**config.mk**
```make
export PLATFORM = ihp-sg13g2
export DESIGN_NAME = dmem_mmio_flat
export DESIGN_NICKNAME = d
export VERILOG_FILES = /design/src/rtl/dmem_pkg.sv /design/src/rtl/dmem_mmio_if.sv /design/src/rtl/dmem_decode.sv /design/src/rtl/dmem_mmio.sv /design/src/flat_wrapper.sv
export SDC_FILE = /design/constraint.sdc
export NUM_CORES = 1
export LEC_CHECK = 0
export ABC_AREA = 1
export BUFFER_PORTS_ARGS = -buffer_cell sg13g2_buf_4
export CELL_PAD_IN_SITES_DETAIL_PLACEMENT = 1
export CELL_PAD_IN_SITES_GLOBAL_PLACEMENT = 1
export CORE_MARGIN = 24
export CORE_UTILIZATION = 49
export DETAILED_ROUTE_END_ITERATION = 10
export GPL_ROUTABILITY_DRIVEN = 0
export PLACE_DENSITY = 0.83
export SYNTH_ARGS = -nofsm -noshare
export SYNTH_HDL_FRONTEND = slang
export SYNTH_HIERARCHICAL = 1
export SYNTH_SLANG_ARGS = --single-unit
```
**constraint.sdc**
```tcl
create_clock -name clk -period 2.2 [get_ports clk]
set_clock_uncertainty 0.2 [all_clocks]
set_input_delay 0.22 -clock clk [delete_from_list [all_inputs] [get_ports clk]]
set_output_delay 0.22 -clock clk [all_outputs]
set_load 0.005 [all_outputs]
```
**src/rtl/dmem_pkg.sv**
```systemverilog
// Shared types and constants for the data-memory / MMIO block.
//   state_e  : controller state (RAM clear after reset, then normal service)
//   sel_e    : address-decode result
//   MMIO_BASE_DEF : default LED register address (switches sit at +1)
package dmem_pkg;

  typedef enum logic {
    INIT,
    RUN
  } state_e;

  typedef enum logic [1:0] {
    SEL_RAM,
    SEL_LED,
    SEL_SW,
    SEL_ERR
  } sel_e;

  localparam logic [15:0] MMIO_BASE_DEF = 16'hFFF0;

endpackage

```
**src/rtl/dmem_mmio_if.sv**
```systemverilog
// Load/store request/response bus between the core and dmem_mmio.
//   req_valid/req_ready : request handshake, transfer when both high
//   req_we, req_addr, req_wdata : request payload
//   rsp_valid, rsp_rdata, rsp_err : one-cycle registered response
// master = core side, slave = memory side.
interface dmem_mmio_if #(
  parameter int DATA_W = 16,
  parameter int ADDR_W = 16
);

  logic              req_valid;
  logic              req_ready;
  logic              req_we;
  logic [ADDR_W-1:0] req_addr;
  logic [DATA_W-1:0] req_wdata;
  logic              rsp_valid;
  logic [DATA_W-1:0] rsp_rdata;
  logic              rsp_err;

  modport master (
    output req_valid, req_we, req_addr, req_wdata,
    input  req_ready, rsp_valid, rsp_rdata, rsp_err
  );

  modport slave (
    input  req_valid, req_we, req_addr, req_wdata,
    output req_ready, rsp_valid, rsp_rdata, rsp_err
  );

endinterface

```
**src/rtl/dmem_decode.sv**
```systemverilog
// Combinational address decoder for the data-side memory map.
//   addr : full request address
//   sel  : SEL_RAM for addr < DEPTH, SEL_LED at MMIO_BASE,
//          SEL_SW at MMIO_BASE+1, SEL_ERR otherwise
// RAM takes priority should a build ever overlap the MMIO window.
module dmem_decode
  import dmem_pkg::*;
#(
  parameter int                ADDR_W    = 16,
  parameter int                DEPTH     = 16,
  parameter logic [ADDR_W-1:0] MMIO_BASE = ADDR_W'(MMIO_BASE_DEF)
) (
  input  logic [ADDR_W-1:0] addr,
  output sel_e              sel
);

  // One extra bit so DEPTH == 2**ADDR_W still compares correctly.
  localparam logic [ADDR_W:0]   DEPTH_X = (ADDR_W + 1)'(DEPTH);
  localparam logic [ADDR_W-1:0] SW_ADDR = MMIO_BASE + ADDR_W'(1);

  always_comb begin
    sel = SEL_ERR;
    if ({1'b0, addr} < DEPTH_X) begin
      sel = SEL_RAM;
    end else if (addr == MMIO_BASE) begin
      sel = SEL_LED;
    end else if (addr == SW_ADDR) begin
      sel = SEL_SW;
    end
  end

endmodule

```
**src/rtl/dmem_mmio.sv**
```systemverilog
// Data memory for the 16-bit CPU: word RAM, LED output register, switch
// input register and a combinational debug read port.
//   clk, rst_n : clock, synchronous active-low reset
//   bus        : request/response bus (slave side)
//   sw         : raw board switches (asynchronous, synchronised here)
//   led        : LED register
//   dbg_sel    : debug RAM index
//   dbg_data   : RAM[dbg_sel], combinational
//
// state | meaning
// INIT  | clearing RAM[clr_cnt], one word per cycle; no requests accepted
// RUN   | serving requests, req_ready high every cycle
module dmem_mmio
  import dmem_pkg::*;
#(
  parameter int                DATA_W    = 16,
  parameter int                ADDR_W    = 16,
  parameter int                DEPTH     = 16,
  parameter logic [ADDR_W-1:0] MMIO_BASE = ADDR_W'(MMIO_BASE_DEF),
  parameter int                SW_W      = 4
) (
  input  logic                     clk,
  input  logic                     rst_n,
  dmem_mmio_if.slave               bus,
  input  logic [SW_W-1:0]          sw,
  output logic [DATA_W-1:0]        led,
  input  logic [$clog2(DEPTH)-1:0] dbg_sel,
  output logic [DATA_W-1:0]        dbg_data
);

  localparam int IDX_W = $clog2(DEPTH);

  state_e            state, state_nxt;
  logic [IDX_W-1:0]  clr_cnt, clr_nxt;
  logic              clr_we;
  logic              ready;

  sel_e              sel;
  logic              xfer;
  logic              ram_we;
  logic              led_we;
  logic [IDX_W-1:0]  ram_idx;
  logic [DATA_W-1:0] rd_val;

  logic [DATA_W-1:0] ram [DEPTH];
  logic [SW_W-1:0]   sw_meta;
  logic [SW_W-1:0]   sw_sync;

  // ---------------- FSM ----------------
  always_ff @(posedge clk) begin
    if (!rst_n) begin
      state   <= INIT;
      clr_cnt <= '0;
    end else begin
      state   <= state_nxt;
      clr_cnt <= clr_nxt;
    end
  end

  always_comb begin
    state_nxt = state;
    clr_nxt   = clr_cnt;
    clr_we    = 1'b0;
    ready     = 1'b0;
    case (state)
      INIT: begin
        clr_we  = 1'b1;
        clr_nxt = clr_cnt + 1'b1;
        if (clr_cnt == IDX_W'(DEPTH - 1)) begin
          state_nxt = RUN;
          clr_nxt   = '0;
        end
      end
      RUN: ready = 1'b1;
      default: state_nxt = INIT;
    endcase
    // The state register only sees reset at the next edge; keep the bus
    // and the RAM quiet during the reset cycle itself.
    if (!rst_n) begin
      ready  = 1'b0;
      clr_we = 1'b0;
    end
  end

  assign bus.req_ready = ready;

  // ---------------- decode ----------------
  dmem_decode #(
    .ADDR_W   (ADDR_W),
    .DEPTH    (DEPTH),
    .MMIO_BASE(MMIO_BASE)
  ) u_decode (
    .addr(bus.req_addr),
    .sel (sel)
  );

  assign xfer    = bus.req_valid && ready;
  assign ram_idx = bus.req_addr[IDX_W-1:0];
  assign ram_we  = xfer && bus.req_we && (sel == SEL_RAM);
  assign led_we  = xfer && bus.req_we && (sel == SEL_LED);

  // ---------------- RAM ----------------
  always_ff @(posedge clk) begin
    if (clr_we) begin
      ram[clr_cnt] <= '0;
    end else if (ram_we) begin
      ram[ram_idx] <= bus.req_wdata;
    end
  end

  assign dbg_data = ram[dbg_sel];

  // ---------------- MMIO ----------------
  always_ff @(posedge clk) begin
    if (!rst_n) begin
      led     <= '0;
      sw_meta <= '0;
      sw_sync <= '0;
    end else begin
      sw_meta <= sw;
      sw_sync <= sw_meta;
      if (led_we) begin
        led <= bus.req_wdata;
      end
    end
  end

  // ---------------- response ----------------
  always_comb begin
    rd_val = '0;
    case (sel)
      SEL_RAM: rd_val = ram[ram_idx];
      SEL_LED: rd_val = led;
      SEL_SW:  rd_val = DATA_W'(sw_sync);
      default: rd_val = '0;
    endcase
  end

  always_ff @(posedge clk) begin
    if (!rst_n) begin
      bus.rsp_valid <= 1'b0;
      bus.rsp_rdata <= '0;
      bus.rsp_err   <= 1'b0;
    end else if (xfer) begin
      bus.rsp_valid <= 1'b1;
      bus.rsp_rdata <= bus.req_we ? '0 : rd_val;
      bus.rsp_err   <= (sel == SEL_ERR) || ((sel == SEL_SW) && bus.req_we);
    end else begin
      bus.rsp_valid <= 1'b0;
      bus.rsp_rdata <= '0;
      bus.rsp_err   <= 1'b0;
    end
  end

endmodule
```
**src/flat_wrapper.sv**
```systemverilog
// flat-port wrapper written by rule: the top's interface ports become plain ports
module dmem_mmio_flat import dmem_pkg::*;
#(
  parameter int                DATA_W    = 16,
  parameter int                ADDR_W    = 16,
  parameter int                DEPTH     = 16,
  parameter logic [ADDR_W-1:0] MMIO_BASE = ADDR_W'(MMIO_BASE_DEF),
  parameter int                SW_W      = 4
)
  (clk, rst_n, sw, led, dbg_sel, dbg_data, bus_req_valid, bus_req_we, bus_req_addr, bus_req_wdata, bus_req_ready, bus_rsp_valid, bus_rsp_rdata, bus_rsp_err);
  dmem_mmio_if #(.DATA_W(DATA_W), .ADDR_W(ADDR_W)) bus_i ();
  input  logic clk;
  input  logic rst_n;
  input  logic [SW_W-1:0] sw;
  output logic [DATA_W-1:0] led;
  input  logic [$clog2(DEPTH)-1:0] dbg_sel;
  output logic [DATA_W-1:0] dbg_data;
  input wire logic [$bits(bus_i.req_valid)-1:0] bus_req_valid;
  input wire logic [$bits(bus_i.req_we)-1:0] bus_req_we;
  input wire logic [$bits(bus_i.req_addr)-1:0] bus_req_addr;
  input wire logic [$bits(bus_i.req_wdata)-1:0] bus_req_wdata;
  output wire logic [$bits(bus_i.req_ready)-1:0] bus_req_ready;
  output wire logic [$bits(bus_i.rsp_valid)-1:0] bus_rsp_valid;
  output wire logic [$bits(bus_i.rsp_rdata)-1:0] bus_rsp_rdata;
  output wire logic [$bits(bus_i.rsp_err)-1:0] bus_rsp_err;
  assign bus_i.req_valid = bus_req_valid;
  assign bus_i.req_we = bus_req_we;
  assign bus_i.req_addr = bus_req_addr;
  assign bus_i.req_wdata = bus_req_wdata;
  assign bus_req_ready = bus_i.req_ready;
  assign bus_rsp_valid = bus_i.rsp_valid;
  assign bus_rsp_rdata = bus_i.rsp_rdata;
  assign bus_rsp_err = bus_i.rsp_err;
  dmem_mmio #(.DATA_W(DATA_W), .ADDR_W(ADDR_W), .DEPTH(DEPTH), .MMIO_BASE(MMIO_BASE), .SW_W(SW_W)) u_core (.clk(clk), .rst_n(rst_n), .bus(bus_i), .sw(sw), .led(led), .dbg_sel(dbg_sel), .dbg_data(dbg_data));
endmodule
```
==> results of run 1 <==
worst paths after layout:
path	startpoint	end	slack, ns	cells past startpoint
max	bus_req_addr[2]	u_core/bus.rsp_rdata[4]$_SDFF_PP0_	0.10	14
min	u_core/sw_meta[2]$_SDFF_PN0_	u_core/sw_sync[2]$_SDFF_PN0_	0.06	2
max reg2reg	u_core/state$_SDFF_PN0_	u_core/ram[6][11]$_DFFE_PP_	0.11	12
min reg2reg	u_core/sw_meta[2]$_SDFF_PN0_	u_core/sw_sync[2]$_SDFF_PN0_	0.06	2
cell type report:
cell class | count | area, sq um | share of cell area, %
clock inverter | 1 | 5.443 | 0.01270
timing repair buffer | 518 | 6316 | 14.73
tie | 303 | 2199 | 5.130
inverter | 244 | 1335 | 3.115
multi-input combinational | 1901 | 16140 | 37.66
clock buffer | 49 | 2027 | 4.727
sequential | 303 | 14840 | 34.62
power by group:
group | switching (W) | total (W) | internal [W]
clock network | 0.00176 | 0.00470 | 0.00294
registers | 0.00000390 | 0.00747 | 0.00747
logic | 0.000701 | 0.00109 | 0.000385
total | 0.00247 | 0.0133 | 0.0108
state kept, by name, summed over array words and instances, names as in the netlist:
| name | count |
|---|---|
| u_core/ram | 256 |
| u_core/bus.rsp_err | 1 |
| u_core/bus.rsp_valid | 1 |
| u_core/bus.rsp_rdata | 16 |
| u_core/sw_meta | 4 |
| u_core/led | 16 |
| u_core/clr_cnt | 4 |
| u_core/sw_sync | 4 |
| u_core/state | 1 |
stage by stage:
stage / cells / hold WS, ns
3_3_place_gp: 3242 / 0.04447
4_1_cts: 3318 / 0.05638
3_5_place_dp: 3244 / 0.05196
2_1_floorplan: 3004 / 0.04123
5_1_grt: 3319 / 0.09079
6_report: 3319 / 0.06305
cell usage in the layout (no fill, tap or decap), drive strengths merged:
| cell | synthesis | layout |
|---|---|---|
| a21o | 3 | 3 |
| a21oi | 151 | 151 |
| a22oi | 6 | 6 |
| and2 | 2 | 2 |
| buf | 253 | 543 |
| dfrbpq | 303 | 303 |
| dlygate4sd3 | 0 | 24 |
| inv | 244 | 245 |
| nand2 | 965 | 965 |
| nand2b | 23 | 23 |
| nand3 | 506 | 506 |
| nand3b | 25 | 25 |
| nand4 | 1 | 1 |
| nor2 | 48 | 48 |
| nor2b | 39 | 39 |
| nor3 | 5 | 5 |
| o21ai | 127 | 127 |
| tiehi | 1 | 303 |
per-layer routing:
metal	global-route usage (%)	part of all wire, %
Metal5	0	0.095
Metal4	1.166	8.4
Metal2	36.14	51
Metal3	20.25	40
worst min-delay path, stage by stage, from the launching register on:
cell and delay, ns:
dfrbpq_1 0.17, nand2_1 0.04, inv_1 0.03
cells by family after synthesis:
kind of cell	count (synthesis)	share of synthesized area, %
compound gates	287	7.300
buf+inv	497	14.00
flops	303	41.19
other cells	1	0.02014
simple gates	1614	37.49
what timing repair did:
item | CTS | global route
gates resized for setup | 2 | 3
endpoints found under the setup margin | 8 | 22
pin swaps | 0 | 1
hold buffers | 24 | 0
endpoints found under the hold margin | 23 | 0
setup buffers | 0 | 1
==> reports/metrics.csv, run 1 <==
metric,value,unit
result of the run,"complete, no violations",
number of vias per cell,6.190,
PD cells,309.3,nW/um^2
instance area at placement,40420,sq um
chip height,319.2,microns
area growth from synthesis to layout,18.96,%
area of the die,101900,sq um
DR vias,20540,
Pre-antenna DRT Iters,5,
detail-routed net length per standard cell,33.38,microns
sequential area share after synthesis,41.19,%
standard-cell row count,71,
number of DRC violations after detailed routing,0,
maximum VDD drop,11.44,mV
number of buffer and inverter instances along the worst setup path,6,
violation count after the first detailed-routing iteration,1502,
category of cells accounting for the largest share of critical-path delay,buffers and inverters,
"Design Area, Final",42870,sq um
Root Driver,buf_8,
dominant register cell in the synthesized netlist,dfrbpq_1,
total of endpoints with negative setup slack in the final report,0,
relative slew slack,82.05,%
number of synthesized register bits,303,
number of fillers in the final layout,5314,
number of nets in the layout,3362,
total routing resource utilization after global routing,13.95,%
synth warn,5,
vias in the first global route,20360,
number of antenna violations at the first check in global routing,0,
"Req. time, crit path",2.19,ns
length of routed wiring on Metal2,56790,microns
CTS tree,built,
Metal3 wirelength from detailed routing,44650,microns
path category of the worst min-delay check,register to register,
Crit Path Category,input port to register,
ranking of synthesized cells by area,"dfrbpq_1 41%, nand2_1 16%, nand3_1 13%",
setup repair after global routing missed its margin,no,
Leakage,1726,nW
largest net degree at the start of global routing,9,
htree depth,3,
Critical Path Most Common Cell,buf_1,
final setup margin,0.1019,ns
number of buffers created by CTS,47,
Highest Clock Rate,476.6,MHz
share of the synthesized area in the top cell type,41.19,%
routed wl Metal4,9258,microns
wire length of the first global-routing pass,163000,microns
Final Routed Wirelength,110800,microns
minimum period implied by the final worst setup slack,2.098,ns
Final period util,95.37,%
IO Count,95,
worst path arrival time,2.09,ns
Final Hold Viols,0,
"Slew Viols, Final",0,
clock latency of the later-clocked register in the worst-skew pair,0.34,ns
number of max-fanout violations in the final report,0,
ant diodes,0,
clock-pin slew on the worst setup and hold paths,0.03,ns
number of sinks driven by the clock tree,303,
mean cell area of the mapped netlist,13.34,sq um
synthesized netlist cell count,2702,
grt ovf,0,
post-synth cell types,26,
post-synth top area cell,dfrbpq_1,
post-layout power,0.01326,W
most frequently used cell type in the post-synthesis netlist,nand2_1,
max_cap viols,0,
Setup Slack @ Placement,-0.4218,ns
Max stage delay on crit path,0.30,ns
total core area,72660,sq um
combined area of all synthesized cells,36040,sq um
fraction of the core area covered by cells at the end of the flow,59.01,%
final HPWL from detailed placement,82460,microns
endpoint class of the critical path,register,
horizontal die dimension,319.2,microns
Initial Utilization,49.60,%
Well Taps,0,
synth cell count leaders,"804 x nand2_1, 506 x nand3_1, 303 x dfrbpq_1",
CP cell instances,buf_4 > buf_1 > buf_1 > buf_1 > buf_1 > nor2_1 > nor2b_1 > nand2_1 > nand2_1 > nand2_1 > nand3_1 > nand3_1 > buf_4 > a21oi_1,
DRT antenna net count,0,
clk buf depth,3,
Crit Path Max Fanout,8,
cell type of the slowest stage on the worst timing path,buf_1,
fraction of final layout cells sized beyond drive strength 1,14.61,%
count of buffers inserted at the top-level ports,94,
sum of negative setup slack,0,ns
pin slew with the least headroom to its limit,0.4502,ns
Critical Path Start Type,input port,
Note: power is estimated with default switching activity, not from simulation.
==> run 2, diff against run 1 <==
--- a/config.mk
+++ b/config.mk
@@ -6,7 +6,7 @@
 export NUM_CORES = 1
 export LEC_CHECK = 0
 export ABC_AREA = 1
-export BUFFER_PORTS_ARGS = -buffer_cell sg13g2_buf_4
+export BUFFER_PORTS_ARGS = -buffer_cell sg13g2_buf_2
 export CELL_PAD_IN_SITES_DETAIL_PLACEMENT = 1
 export CELL_PAD_IN_SITES_GLOBAL_PLACEMENT = 1
 export CORE_MARGIN = 24
==> run 2 against run 1 <==
  * Via count is 1.5% lower
  * Design area is 2.3% lower
  * Maximum frequency is 1.3% lower
  * Routed wire length is 4.8% lower
  * Clock power is 1% lower
  * Final cell count is 0.51% higher
  * Flip-flop and latch count stayed put
  * Combinational power is 6% lower
  * Core utilization is 1.4 points lower
  * Register-to-register slack better by 0.07 ns
  * Hold slack worse by 0.0012 ns
  * Critical path type unchanged
  * Critical endpoint is now u_core/ram[3][2]$_DFFE_PP_
==> reports/metrics.csv, run 2 (synthesis gave the netlist of run 1 again) <==
metric,value,unit,change
result of the run,"complete, no violations",,
largest net degree at the start of global routing,9,,unchanged
number of max-fanout violations in the final report,0,,unchanged
Initial Utilization,49.60,%,unchanged
number of fillers in the final layout,5395,,+1.5%
# Post-CTS Setup Buffers,0,,unchanged
"Most flops, register",u_core/ram,,
Setup Slack @ Placement,-0.2803,ns,+0.1415 ns
detail-routed net length per standard cell,31.60,microns,-5.3%
largest registers,"u_core/ram: 256 flops, u_core/bus.rsp_rdata: 16 flops, u_core/led: 16 flops",,
Highest Clock Rate,470.4,MHz,-1.3%
Final Hold Viols,0,,unchanged
path category of the worst min-delay check,register to register,,
grt ovf,0,,unchanged
total core area,72660,sq um,unchanged
number of sinks driven by the clock tree,303,,unchanged
ant diodes,0,,unchanged
minimum period implied by the final worst setup slack,2.126,ns,+0.02772 ns
final HPWL from detailed placement,81660,microns,-0.98%
max_cap viols,0,,unchanged
vias in the first global route,20240,,-0.58%
area growth from synthesis to layout,16.22,%,
Pre-antenna DRT Iters,5,,unchanged
number of nets in the layout,3379,,+0.51%
number of vias per cell,6.066,,-2.0%
DRT antenna net count,0,,unchanged
Max stage delay on crit path,0.35,ns,+0.05 ns
total of endpoints with negative setup slack in the final report,0,,unchanged
number of antenna violations at the first check in global routing,0,,unchanged
fraction of the core area covered by cells at the end of the flow,57.64,%,-1.4 points
number of buffer and inverter instances along the worst setup path,6,,unchanged
total routing resource utilization after global routing,13.27,%,-0.69 points
most used cells in the layout excluding fill and tap cells,"803 x nand2_1, 506 x nand3_1, 303 x dfrbpq_1, 303 x tiehi, 252 x buf_1",,
Leakage,1744,nW,+1.0%
relative slew slack,83.70,%,+1.7 points
IO Count,95,,unchanged
Crit Path Max Fanout,5,,-3
Critical Path Most Common Cell,buf_2,,
Critical Path Start Type,input port,,
horizontal die dimension,319.2,microns,unchanged
count of buffers inserted at the top-level ports,94,,unchanged
standard-cell row count,71,,unchanged
clock latency of the later-clocked register in the worst-skew pair,0.33,ns,about the same
pin slew with the least headroom to its limit,0.4086,ns,-0.04161 ns
Root Driver,buf_8,,
number of buffers created by CTS,47,,unchanged
Well Taps,0,,unchanged
maximum VDD drop,12.99,mV,+14%
DR vias,20240,,-1.5%
"Slew Viols, Final",0,,unchanged
wire length of the first global-routing pass,156600,microns,-3.9%
area of the die,101900,sq um,unchanged
cell type of the slowest stage on the worst timing path,dlygate4sd3_1,,
"Req. time, crit path",2.20,ns,about the same
CP cell instances,dlygate4sd3_1 > buf_2 > nand3_1 > nor2b_2 > nand2_2 > buf_1 > o21ai_1 > inv_1 > nor2_2 > buf_2 > nand2_2 > buf_2 > nand2_1 > nand2_1,,
CTS tree,built,,
endpoint class of the critical path,register,,
Crit Path Category,input port to register,,
setup repair after global routing missed its margin,no,,
violation count after the first detailed-routing iteration,1571,,+4.6%
final setup margin,0.07415,ns,-0.02772 ns
htree depth,3,,unchanged
chip height,319.2,microns,unchanged
worst path arrival time,2.12,ns,+0.03 ns
Final Routed Wirelength,105400,microns,-4.8%
clk buf depth,3,,unchanged
clock-pin slew on the worst setup and hold paths,0.03,ns,about the same
Final period util,96.63,%,+1.3 points
"leading cell type in the layout, fill and taps excluded",nand2_1,,
PD cells,313.7,nW/um^2,+1.4%
fraction of final layout cells sized beyond drive strength 1,14.54,%,-0.074 points
category of cells accounting for the largest share of critical-path delay,buffers and inverters,,
number of DRC violations after detailed routing,0,,unchanged
Largest register FFs,256,,unchanged
## run 2: per-layer routing
metal / vias to the layer above / global-route usage [%] / wire length [microns]
Metal1: 9787 / - / -
Metal3: 885 / 19.63 / 43030
Metal5: - / 0 / 114
Metal2: 9551 / 34.07 / 54890
Metal4: 12 / 0.9252 / 7388
## run 2: repair_timing
| action | in CTS | in global routing |
|---|---|---|
| hold buffers | 25 | 0 |
| endpoints found under the setup margin | 1 | 48 |
| pin swaps | 0 | 1 |
| hold endpoints to repair | 26 | 0 |
| gates resized for setup | 1 | 8 |
## run 2: cell type report
type                            instances  area (sq um)  area share [%]
Sequential cell                       303         14840           35.44
Timing Repair Buffer                  535          5316           12.69
Tie cell                              303          2199           5.251
Multi-Input combinational cell       1901         16160           38.57
Inverter                              244          1335           3.188
Clock buffer                           49          2027           4.839
Clock inverter                          1         5.443         0.01300
## run 2: final timing paths
path | start | slack (ns) | endpoint | depth (start not counted)
worst max-delay path | bus_req_valid | 0.07 | u_core/ram[3][2]$_DFFE_PP_ | 14
worst min-delay path | u_core/sw_meta[0]$_SDFF_PN0_ | 0.06 | u_core/sw_sync[0]$_SDFF_PN0_ | 2
worst max register to register | u_core/state$_SDFF_PN0_ | 0.18 | u_core/ram[3][2]$_DFFE_PP_ | 12
worst min register to register | u_core/sw_meta[0]$_SDFF_PN0_ | 0.06 | u_core/sw_sync[0]$_SDFF_PN0_ | 2
## run 2: power by group
group          internal, W  switching (W)
sequential         0.00747     0.00000393
clock              0.00293        0.00171
combinational     0.000338       0.000680
## run 2: metrics by stage
stage               cells  TNS [ns]  instance area (sq um)  hold slack (ns)  total power, W
floorplan            3004         0                  38230          0.04123        0.008124
global placement     3261    -2.991                  39410          0.04323        0.008461
detailed placement   3261    -14.82                  39410          0.04850        0.008489
CTS                  3336         0                  41860          0.05619         0.01309
global route         3336         0                  41880          0.08719         0.01342
finish               3336         0                  41880          0.06181         0.01314
## run 2: worst reg2reg max path: stages, from the launching register on
cell and delay [ns]:
dfrbpq_1 0.21, nand3_1 0.13, nor2b_2 0.11, nand2_2 0.07, buf_1 0.13, o21ai_1 0.23
inv_1 0.13, nor2_2 0.08, buf_2 0.12, nand2_2 0.17, buf_2 0.20, nand2_1 0.07
nand2_1 0.06
